File: src/rtl/player_press.sv
`timescale 1ns/1ps
// player_press: turns the two raw player keys into single-cycle press events.
//
// Each key passes through a two-flop synchronizer, an optional debounce
// filter and a two-state press detector. Only the IDLE->HELD edge counts as
// a press. The pulse outputs are registered.
//
// Optional feature: define PLAYER_PRESS_DEBOUNCE_EN to compile in the
// debounce filter. Without it the accepted level is the synchronized key, and
// DB_CYCLES is used only for its range check.
//
// Parameters:
//   DB_CYCLES  consecutive stable cycles needed to accept a level change (2..15)
// Ports:
//   clk     system clock, rising edge
//   reset   asynchronous active-low reset
//   keyL    raw left key, asynchronous, high = pressed
//   keyR    raw right key, asynchronous, high = pressed
//   freeze  synchronous game-over; masks L/R/tie while high
//   L       one-cycle pulse per accepted left press
//   R       one-cycle pulse per accepted right press
//   tie     one-cycle pulse when both presses are accepted on the same edge
module player_press #(
  parameter int unsigned DB_CYCLES = 4
) (
  input  logic clk,
  input  logic reset,
  input  logic keyL,
  input  logic keyR,
  input  logic freeze,
  output logic L,
  output logic R,
  output logic tie
);

  localparam int unsigned N_CH = 2;

  typedef enum logic {
    S_IDLE = 1'b0,
    S_HELD = 1'b1
  } state_t;

  if (DB_CYCLES < 2 || DB_CYCLES > 15) begin : g_db_range
    $error("player_press: DB_CYCLES must be in 2..15");
  end

  // Channel 0 is the left key and channel 1 is the right key.
  logic [N_CH-1:0] w_key;
  logic [N_CH-1:0] r_sync1;
  logic [N_CH-1:0] r_sync2;
  logic [N_CH-1:0] w_acc;
  logic [N_CH-1:0] w_press;
  state_t          r_state [N_CH];

  assign w_key = {keyR, keyL};

  // Two-flop synchronizer for the asynchronous keys.
  always_ff @(posedge clk or negedge reset) begin
    if (!reset) begin
      r_sync1 <= '0;
      r_sync2 <= '0;
    end else begin
      r_sync1 <= w_key;
      r_sync2 <= r_sync1;
    end
  end

`ifdef PLAYER_PRESS_DEBOUNCE_EN
  localparam int unsigned CNT_W = 4;

  logic [N_CH-1:0]            r_acc;
  logic [N_CH-1:0][CNT_W-1:0] r_cnt;

  // Debounce filter. The counter runs while the synchronized key disagrees
  // with the accepted level. Any agreement clears it. The level flips on the
  // edge where the counter would reach DB_CYCLES.
  always_ff @(posedge clk or negedge reset) begin
    if (!reset) begin
      r_acc <= '0;
      r_cnt <= '0;
    end else begin
      for (int i = 0; i < N_CH; i++) begin
        if (r_sync2[i] == r_acc[i]) begin
          r_cnt[i] <= '0;
        end else if (r_cnt[i] == CNT_W'(DB_CYCLES - 1)) begin
          r_acc[i] <= r_sync2[i];
          r_cnt[i] <= '0;
        end else begin
          r_cnt[i] <= r_cnt[i] + CNT_W'(1);
        end
      end
    end
  end

  assign w_acc = r_acc;
`else
  assign w_acc = r_sync2;
`endif

  // A press is an accepted high level seen while the channel is still IDLE.
  always_comb begin
    w_press = '0;
    for (int i = 0; i < N_CH; i++) begin
      w_press[i] = (r_state[i] == S_IDLE) && w_acc[i];
    end
  end

  // Press detectors and registered outputs. The detectors keep tracking while
  // frozen, so a key held across unfreeze has already been consumed.
  always_ff @(posedge clk or negedge reset) begin
    if (!reset) begin
      for (int i = 0; i < N_CH; i++) begin
        r_state[i] <= S_IDLE;
      end
      L   <= 1'b0;
      R   <= 1'b0;
      tie <= 1'b0;
    end else begin
      for (int i = 0; i < N_CH; i++) begin
        case (r_state[i])
          S_IDLE:  if (w_acc[i])  r_state[i] <= S_HELD;
          S_HELD:  if (!w_acc[i]) r_state[i] <= S_IDLE;
          default: r_state[i] <= S_IDLE;
        endcase
      end
      L   <= w_press[0] & ~w_press[1] & ~freeze;
      R   <= w_press[1] & ~w_press[0] & ~freeze;
      tie <= w_press[0] &  w_press[1] & ~freeze;
    end
  end

endmodule

File: config.mk
export PLATFORM = asap7
export DESIGN_NAME = player_press
export DESIGN_NICKNAME = d
export VERILOG_FILES = /design/src/rtl/player_press.sv
export SDC_FILE = /design/constraint.sdc
export NUM_CORES = 1
export LEC_CHECK = 0
export ABC_CLOCK_PERIOD_IN_PS = 350
export BUFFER_PORTS_ARGS = -buffer_cell BUFx2_ASAP7_75t_R
export CORE_AREA = 3 3 7.1 7.3
export CORNER = WC
export CTS_CLUSTER_DIAMETER = 40
export DETAILED_ROUTE_END_ITERATION = 6
export DIE_AREA = 0 0 10.1 10.3
export HOLD_SLACK_MARGIN = 6.0
export PLACE_DENSITY = 0.51
export SLEW_MARGIN = 10
export SYNTH_ARGS = -nofsm -noshare
export SYNTH_HDL_FRONTEND = slang
export SYNTH_SLANG_ARGS = --single-unit
export TNS_END_PERCENT = 50
File: constraint.sdc
# times in ps, capacitances in fF
create_clock -name clk -period 350 [get_ports clk]
set_clock_uncertainty 15 [all_clocks]
set_input_delay 17.5 -clock clk [delete_from_list [all_inputs] [get_ports clk]]
set_output_delay 17.5 -clock clk [all_outputs]
set_load 3 [all_outputs]
# Word level (Yosys, flattened, before mapping)
# Cells that the tools add are included.
[op_classes]
reduce_logical = 2
bitwise_logic = 11
n_mux = 2
[op_table]
columns = ["operator", "count"]
rows = [
  ["$and A1 B1 Y1", 6],
  ["$not A1 Y1", 5],
  ["$logic_and A1 B1 Y1", 2],
  ["$mux W1", 2],
]
[totals]
regBits = 9
word_cells = 22
output_inout_bits = 3
inputBits = 5

# Depth between registers and ports, before layout
# Gate-level depths: netlist of run 1.
[logic_depth]
ltp_word = 5
ltp_mapped = 4
depth_no_buf = 3

# Least setup slack after synthesis of run 1
# OpenSTA, ideal clock, no wires.
[synth_path]
path_kind = "register to register"
startpoint = "register r_sync2[1]"
endpoint = "register R"
setup_ps = 32.4
required_time_ps = 302.6
period_less_slack_ps = 252.7
path_stages_with_launch = 5
arrival_ps = 205.3
path_buffers = 1
slack_ps = 97.3
path_cell_list = "DFFASRHQNx1 > INVx4 > AND2x4 > OA211x2 > BUFx6f"
[synth_via]
elab_chain_cells = 3
[synth_rtl]
columns = ["item", "line", "source"]
rows = [
  ["start, declared", "50", "logic [N_CH-1:0] r_sync2;"],
  ["start signal, assigned", "64", "r_sync2 <= r_sync1;"],
  ["$logic_and A1 B1 Y1", "104", "w_press[i] = (r_state[i] == S_IDLE) && w_acc[i];"],
  ["$and A1 B1 Y1 (2 in series)", "127", "R <= w_press[1] & ~w_press[0] & ~freeze;"],
  ["end signal, assigned", "127", ""],
  ["end, declared", "32", "output logic R,"],
]
# No other way between the ends.

# Final worst setup path of run 1
[layout_path]
startpoint = "register r_sync2[1]"
endpoint = "register tie"
[layout_via]
elab_chain_cells = 3
[layout_rtl]
columns = ["item", "line", "source"]
rows = [
  ["$logic_and A1 B1 Y1", "104", ""],
  ["$and A1 B1 Y1 (2 in series)", "128", "tie <= w_press[0] & w_press[1] & ~freeze;"],
  ["end signal, assigned", "128", ""],
  ["end, declared", "33", "output logic tie"],
]
# No other way between the ends.

==> impl_metrics.toml, run 1 <==
[outcome]
status = "finished, final reports clean"

[cells_and_area]
nNetsFinal = 60
drive_gt1_frac = 0.481
num_antenna_cells = 0
area_growth_pct = 58.4
final-instance-count-excl-fill = 84
fill_cells = 95
multi_input_area_um2 = 0.554
regArea_um2 = 3.41

[routing]
viasPerCell = 3.39
drc = 0
num_vias = 285
ant_nets = 0
drt-pass1-iter-count = 2
wl_per_cell_um = 1.00
drtIter0Drc = 25
finalWirelength_um = 84

[hold_path]
hp-class = "input port to async pin"

[global_routing]
grt_pass1_vias = 331
grt_overflow_total = 0
grt_max_degree = 10
grt_pass1_wl_um = 152
grtUsageTotal = 0.0123

[setup_path]
timing.rr.start = "r_sync2[1]"
critPathMaxFanout = 3
r2r_cells = 3
cp.required_ps = 363
endpoint_kind = "flop"
r2r_setup_slack_ps = 102
r2r_end = "tie"
critPathKind = "flop to flop"
critPathLaunchType = "flop"
arrival_ps = 261
crit_slowest_cell = "DFFASRHQNx1"
path_cells = "INVx4 > AND2x4 > AND4x2"
slowest_delay_ps = 105

[sta]
slew_viol_final = 0
rsz0062_at_grt = "false"
hold_viol = 0
tightest_slew_ps = 61.5
fmax_mhz = 4040
finalCritPeriodShare = 0.708
fin_setup_tns_ps = 0
min_period_ps = 248
maxSlewHeadroom = 0.808
setup_viol = 0

[logic_synthesis]
synth.top_cell.area_share = 0.743
yosys_warnings = 1
synth_cell_types = 10
synth_fa_ha_area_frac = 0
synth-simple-area-share = 0.0952
synth_common_cells = "DFFASRHQNx1, INVx1"
yosys.area.top_type = "DFFASRHQNx1"
synth-compound-area-share = 0.0254
synth_ff_type = "DFFASRHQNx1"
synth_comb_area_leader = "buffers and inverters"
syn_inst = 25
syn-cell-area_um2 = 4.59
synth-async-reset-ratio = 1.00
synth_xor_area_frac = 0
synthTopCellsByArea = "DFFASRHQNx1, INVx1, AND2x4, BUFx6f, AND4x2"
synth.most_common_cell = "DFFASRHQNx1"
synth_seq_area_share = 0.743
avgSynthCellArea_um2 = 0.184
synth-seq-cells = 9

[flow_run]
maxCapViolations = 0

[floorplanning]
die_y_um = 10.3
rows = 15
core-area_um2 = 16.4
die_w_um = 10.1
ioPinCount = 8
start_util = 0.280
die_area_um2 = 104

[power_and_ir_drop]
power_density_nw_per_um2 = 5610
p_leak_nw = 59.0
peakVddDrop_v = 0.00101

[place]
dpl.hpwl_um = 66.6
place_inst = 69
gp_routability_congestion = 0.453
io_buffers = 7

[clocking]
clockRootBuffer = "BUFx2"
htreeDepth = 1
cts_setup_buffers = 0
tritoncts = "done"
clk_pin_slew_ps = 27
cts_buffers = 3
clk_path_buf_depth = 2
clkLatencyLatePin_ps = 56
cts_sinks = 9
==> layout make-up <==
| type | instances | area share |
|---|---|---|
| repair buffers | 18 | 0.180 |
| clock buffers | 4 | 0.0401 |
| flip-flops and latches | 9 | 0.469 |
| well taps | 30 | 0.120 |
| multi-input cells | 5 | 0.0762 |
| inverters | 9 | 0.0601 |
| tie cells | 9 | 0.0541 |
==> cells by family after synthesis <==
logic type             after synthesis
AO/OA/AOI/OAI                        1
flip-flops                           9
other                                1
AND/OR/NAND/NOR                      4
buffers and inverters               10
==> repair_timing <==
item | CTS | global route
hold buffers | 11 | 0
endpoints found under the hold margin | 13 | 0
setup endpoints to repair | 0 | 0
gates resized for setup | 0 | 0
==> layer usage <==
metal	vias to the layer above	wire (um)	global-route usage
M1	117	-	-
M2	145	25	0.0196
M3	17	37	0.0207
M4	6	19	0.0161
M5	0	2	0.00570
M6	0	0	0
M7	-	0	0
==> registers in the layout, indices dropped and copies added, names as in the netlist <==
signal,count
L,1
R,1
r_state,2
r_sync1,2
r_sync2,2
tie,1
==> critical path, delay by kind of cell, from the launching register on <==
| family | cells | cell delay, ps |
|---|---|---|
| flip-flops | 1 | 105 |
| AND/OR/NAND/NOR | 2 | 82 |
| buffers and inverters | 1 | 18 |
==> worst max-delay path by stage <==
stage                     endpoint       start  depth (start not counted)  slack (ps)
after floorplan                  R  r_sync2[1]                          4          97
after global placement         tie  r_sync2[1]                          3         105
after detailed placement       tie  r_sync2[1]                          3         102
after CTS                      tie  r_sync2[1]                          3         100
after global routing           tie  r_sync2[1]                          3          98
final                          tie  r_sync2[1]                          3         102
==> placed cells by master, fill, tap and decap left out <==
master	Yosys	final
INVx1	8	8
BUFx2	0	22
INVx4	1	1
DFFASRHQNx1	9	9
NOR2x1	1	1
TIEHIx1	1	9
OA211x2	1	1
OR3x1	1	1
AND2x4	1	1
AND4x2	1	1
==> where the power goes <==
part / internal, mW / total, mW / switching (mW) / leakage (nW)
clock network: 0.00897 / 0.0169 / 0.00791 / 3.77
logic: 0.00252 / 0.00505 / 0.00249 / 34.5
registers: 0.0184 / 0.0189 / 0.000499 / 20.7
==> through the flow <==
stage	area, um2	utilization	hold WS [ps]	worst slack [ps]	total power [mW]
detailed placement	6.18	0.377	8.37	102	0.0228
CTS	7.28	0.444	9.88	100	0.0412
global placement	6.18	0.377	7.16	105	0.0226
finish	7.28	0.444	10.1	102	0.0408
global route	7.28	0.444	9.71	98.2	0.0427
floorplan	4.94	-	-25.7	97.3	0.0215
No activity file was read; power rests on OpenSTA's default activity.
==> run 2: changes to the inputs <==
- ABC_AREA: not set -> 1
- ABC_CLOCK_PERIOD_IN_PS: 350 -> 200
- PLACE_DENSITY: 0.51 -> 0.56
- clock period: 350 -> 200 ps (I/O delays scaled with it)
==> run 2 against run 1 <==
  * The flow now finishes with violations (setup timing)
  * Core utilization up 6.8 points
  * Worst hold slack worse by 0.15 ps
  * Register-to-register slack worse by 130 ps
  * Routed wire length down 6.0%
  * Critical path depth up 1
  * Die area unchanged
  * Final cell count up 8.3%
==> impl_metrics.toml, run 2 <==
[outcome]
status = "finished, violations left"
violations = "setup timing"

[sta]
finalCritPeriodShare = 1.16
slew_viol_final = 0
min_period_ps = 232
hold_viol = 0
rsz0062_at_grt = "true"
timing.hold.ws_ps = 9.96
fin_ws_ps = -32.0
maxSlewHeadroom = 0.797
setup_viol = 7
tightest_slew_ps = 64.8
fin_setup_tns_ps = -150
fmax_mhz = 4310

[global_routing]
grt_pass1_wl_um = 143
grt_pass1_vias = 347
grtUsageTotal = 0.0117
grt_overflow_total = 0
grt_max_degree = 10

[logic_synthesis]
yosys_warnings = 1
synth_cell_types = 9
synth_common_cells = "DFFASRHQNx1, INVx1, NOR2x2, INVx4"
synth_seq_area_share = 0.682
syn-cell-area_um2 = 5.00
synth-async-reset-ratio = 1.00
synth.most_common_cell = "DFFASRHQNx1"
synth-seq-cells = 9
yosys.area.top_type = "DFFASRHQNx1"
synthTopCellsByArea = "DFFASRHQNx1, NOR2x2, INVx1, NAND3x2, INVx4"
avgSynthCellArea_um2 = 0.192
synth_ff_type = "DFFASRHQNx1"
syn_inst = 26
synth.top_cell.area_share = 0.682

[power_and_ir_drop]
power_density_nw_per_um2 = 10500
p_leak_nw = 75.4
peakVddDrop_v = 0.00368
fin_total_pwr_mw = 0.0883

[clocking]
clk_path_buf_depth = 2
clkLatencyLatePin_ps = 58
clk_pin_slew_ps = 29
htreeDepth = 1
tritoncts = "done"
clockRootBuffer = "BUFx2"
cts_buffers = 3
cts_sinks = 9

[setup_path]
critPathMaxFanout = 2
critPathKind = "flop to flop"
critPathLaunchType = "flop"
cp.required_ps = 213
arrival_ps = 245
endpoint_kind = "flop"

[floorplanning]
die_w_um = 10.1
start_util = 0.305
core-area_um2 = 16.4
rows = 15
ioPinCount = 8
die_y_um = 10.3
die_area_um2 = 104

[routing]
drc = 0
finalWirelength_um = 79
wl_per_cell_um = 0.868
num_vias = 311
drtIter0Drc = 1
drt-pass1-iter-count = 2
viasPerCell = 3.42
ant_nets = 0

[cells_and_area]
drive_gt1_frac = 0.574
final_common_cell = "BUFx2"
multi_input_area_um2 = 0.991
final-instance-count-excl-fill = 91
reg.largest.list = "r_state: 2 flops, r_sync1: 2 flops, r_sync2: 2 flops"
regArea_um2 = 3.41
layout_common_cells = "BUFx2, DFFASRHQNx1, TIEHIx1"
fill_cells = 76
num_antenna_cells = 0
nNetsFinal = 67
area_growth_pct = 67.6

[place]
gp_routability_congestion = 0.446
post-place-ws_ps = -28.8
io_buffers = 7
dpl.hpwl_um = 61.4
place_inst = 74

[hold_path]
hp-class = "input port to flop"

[flow_run]
maxCapViolations = 0
run 2: cell count changes in the layout (fill, tap and decap cells not counted), sizes merged:
cell   change
OA211      -1
BUF        +5
OR3        -1
NAND3      +1
AND4       -1
INV        +1
OAI21      +1
NOR2       +2
run 2: worst max-delay path: stages (launching register included):
cell and delay (ps):
DFFASRHQNx1 106, INVx4 18, AND2x4 34, INVx4 15, NOR2x2 14
run 2: timing repair:
item,4_1_cts,5_1_grt
hold buffers,12,0
hold endpoints to repair,14,0
pin swaps,1,0
setup buffers,1,0
endpoints found under the setup margin,7,8
resized for setup,4,0
run 2: kinds of logic (layout without fill, tap and decap cells):
| logic type | after synthesis | count (layout) | share of synthesized area |
|---|---|---|---|
| buffers and inverters | 10 | 37 | 0.111 |
| AND/OR/NAND/NOR | 5 | 5 | 0.175 |
| flip-flops | 9 | 9 | 0.682 |
| other | 1 | 9 | 0.00875 |
| AO/OA/AOI/OAI | 1 | 1 | 0.0233 |
run 2: per-layer routing:
layer	wire, um	global-route usage	vias up
M6	0	0	0
M2	23	0.0158	168
M1	-	-	128
M7	0	0	-
M3	35	0.0199	14
M5	3	0.00418	0
M4	17	0.0193	1
run 2: where the power goes:
group	total, mW	switching, mW	internal [mW]
Sequential	0.0332	0.00110	0.0321
Combinational	0.0120	0.00602	0.00595
Clock	0.0431	0.0149	0.0282
run 2: layout make-up:
cell class                      instances  area share
Tie cell                                9      0.0470
Tap cell                               30       0.104
Clock buffer                            4      0.0504
Sequential cell                         9       0.407
Multi-Input combinational cell          6       0.118
Timing Repair Buffer                   23       0.207
Inverter                               10      0.0661
run 2: final timing paths:
check	start	end	slack, ps	depth (start not counted)
min reg2reg	r_sync1[0]	r_sync2[0]	53	1
min	freeze	L	10	5
max reg2reg	r_sync2[1]	tie	-32	4
min in group asynchronous	reset	r_state[1]	22	5
max in group asynchronous	reset	R	122	5
max	r_sync2[1]	tie	-32	4
run 2: metrics by stage:
stage | cell area, um2 | util
2_1_floorplan | 5.35 | -
6_report | 8.38 | 0.511
3_3_place_gp | 6.95 | 0.424
3_5_place_dp | 6.95 | 0.424
4_1_cts | 8.38 | 0.511
5_1_grt | 8.38 | 0.511
==> run 3: changes to the inputs <==
- HOLD_SLACK_MARGIN: 6.0 -> 12.0
==> run 3 against run 2 <==
  * The run still ends with setup timing unresolved
  * Critical path depth unchanged
  * Sequential share of layout area down 1.0 points
  * Core utilization up 1.3 points
  * Setup slack worse by 0.22 ps
  * Total power up 0.92%
  * Sequential power about the same
  * Maximum frequency about the same
  * Final area up 2.6%
  * Non-clock buffer count up 3
  * Worst hold slack better by 12 ps
  * Critical endpoint unchanged
==> impl_metrics.toml, run 3 (same netlist as run 2, synthesis figures left out) <==
[outcome]
status = "finished, violations left"
violations = "setup timing"

[clocking]
cts_sinks = 9
tritoncts = "done"
htreeDepth = 1
clk_pin_slew_ps = 30
cts_buffers = 3
clk_path_buf_depth = 2
clkLatencyLatePin_ps = 58
clockRootBuffer = "BUFx2"

[cells_and_area]
final_common_cell = "BUFx2"
fill_cells = 70
area_growth_pct = 72.0
drive_gt1_frac = 0.594
reg.largest.list = "r_state: 2 flops, r_sync1: 2 flops, r_sync2: 2 flops"
num_antenna_cells = 0
layout_common_cells = "BUFx2, DFFASRHQNx1, TIEHIx1"
nNetsFinal = 70

[sta]
setup_viol = 7
fmax_mhz = 4310
timing.hold.ws_ps = 21.8
finalCritPeriodShare = 1.16
rsz0062_at_grt = "true"
hold_viol = 0
tightest_slew_ps = 64.8
fin_ws_ps = -32.2
maxSlewHeadroom = 0.797
slew_viol_final = 0
min_period_ps = 232

[setup_path]
critPathKind = "flop to flop"
critPathLaunchType = "flop"
r2r_setup_slack_ps = -32
path_cells = "INVx4 > AND2x4 > INVx4 > NOR2x2"
critPathMostFrequentCell = "INVx4"
arrival_ps = 246
crit_slowest_cell = "DFFASRHQNx1"
cp.required_ps = 213
slowest_delay_ps = 106
cp_top_family = "flip-flops"
endpoint_kind = "flop"
critPathMaxFanout = 2
critical_path_buf_inv_count = 2

[place]
io_buffers = 7
gp_routability_congestion = 0.446
dpl.hpwl_um = 61.4
post-place-ws_ps = -28.8

[global_routing]
use_m4 = 0.0193
top_usage_layer = "M3"
grt_overflow_total = 0
grt_max_degree = 10
grt_pass1_vias = 351
grt_use_m3 = 0.0201
grt_pass1_wl_um = 144
grtUsageTotal = 0.0117
grt_util_m2 = 0.0158

[power_and_ir_drop]
peakVddDrop_v = 0.00369
p_leak_nw = 78.2
p_sw_frac = 0.249
internal_power_mw = 0.0669
pwr-share-clk = 0.484
seq_power_share = 0.373
power_density_nw_per_um2 = 10400
p_switching_mw = 0.0222
p_comb_frac = 0.143

[floorplanning]
rows = 15
core-area_um2 = 16.4
ioPinCount = 8
die_area_um2 = 104
die_y_um = 10.3
die_w_um = 10.1
start_util = 0.305

[routing]
drc = 0
wl_m3_um = 36
wl_per_cell_um = 0.851
dr_wl_m4_um = 16
drt-pass1-iter-count = 2
finalWirelength_um = 80
wl_m2_um = 24
num_vias = 321
drtIter0Drc = 1
ant_nets = 0
viasPerCell = 3.41

[hold_path]
hp-class = "input port to async pin"

[flow_run]
maxCapViolations = 0
## run 3: changes by cell type in the layout (fill, tap and decap cells not counted), sizes merged
cell  before  now
BUF       27   30
## run 3: cell type report
class	instances	area [um2]	area share
clock buffers	4	0.423	0.0492
multi-input cells	6	0.991	0.115
flip-flops and latches	9	3.41	0.397
inverters	10	0.554	0.0644
well taps	30	0.875	0.102
tie cells	9	0.394	0.0458
repair buffers	26	1.95	0.227
## run 3: metrics by stage
stage	power [mW]	std cells	TNS (ps)	utilization	cell area, um2
after floorplan	0.0392	34	-63.8	-	5.35
after global placement	0.0424	74	-69.8	0.424	6.95
after detailed placement	0.0425	74	-69.4	0.424	6.95
after CTS	0.0896	94	-161	0.524	8.60
after global routing	0.0917	94	-194	0.524	8.60
final	0.0891	94	-151	0.524	8.60
## run 3: power by group through the flow
stage	Sequential, mW	Clock, mW	Combinational (mW)
final	0.0332	0.0431	0.0128
after global routing	0.0333	0.0449	0.0136
after CTS	0.0333	0.0435	0.0128
after detailed placement	0.0340	0	0.00857
after global placement	0.0339	0	0.00850
after floorplan	0.0339	0	0.00530
## run 3: routing by layer
metal | up-vias | part of all wire
M7 | - | 0
M6 | 0 | 0
M5 | 0 | 0.025
M4 | 1 | 0.20
M3 | 14 | 0.45
M2 | 172 | 0.30
M1 | 134 | -
## run 3: repair_timing
item	CTS	global route
hold endpoints to repair	14	0
resized for setup	4	0
hold buffers	15	0
setup buffers	1	0
pin swaps	1	0
setup endpoints to repair	7	8
## run 3: final timing paths
path                       startpoint  cells after the start    endpoint
setup / recovery           r_sync2[1]                      4         tie
hold / removal                  reset                      5  r_state[1]
setup reg to reg           r_sync2[1]                      4         tie
hold reg to reg            r_sync1[0]                      1  r_sync2[0]
max in group asynchronous       reset                      5           R
min in group clk               freeze                      6           L
## run 3: worst reg2reg max path, delay by kind of cell (launching register included)
family / cells / stage delay (ps)
and+or+nand+nor: 2 / 49
DFF: 1 / 106
buffers and inverters: 2 / 33
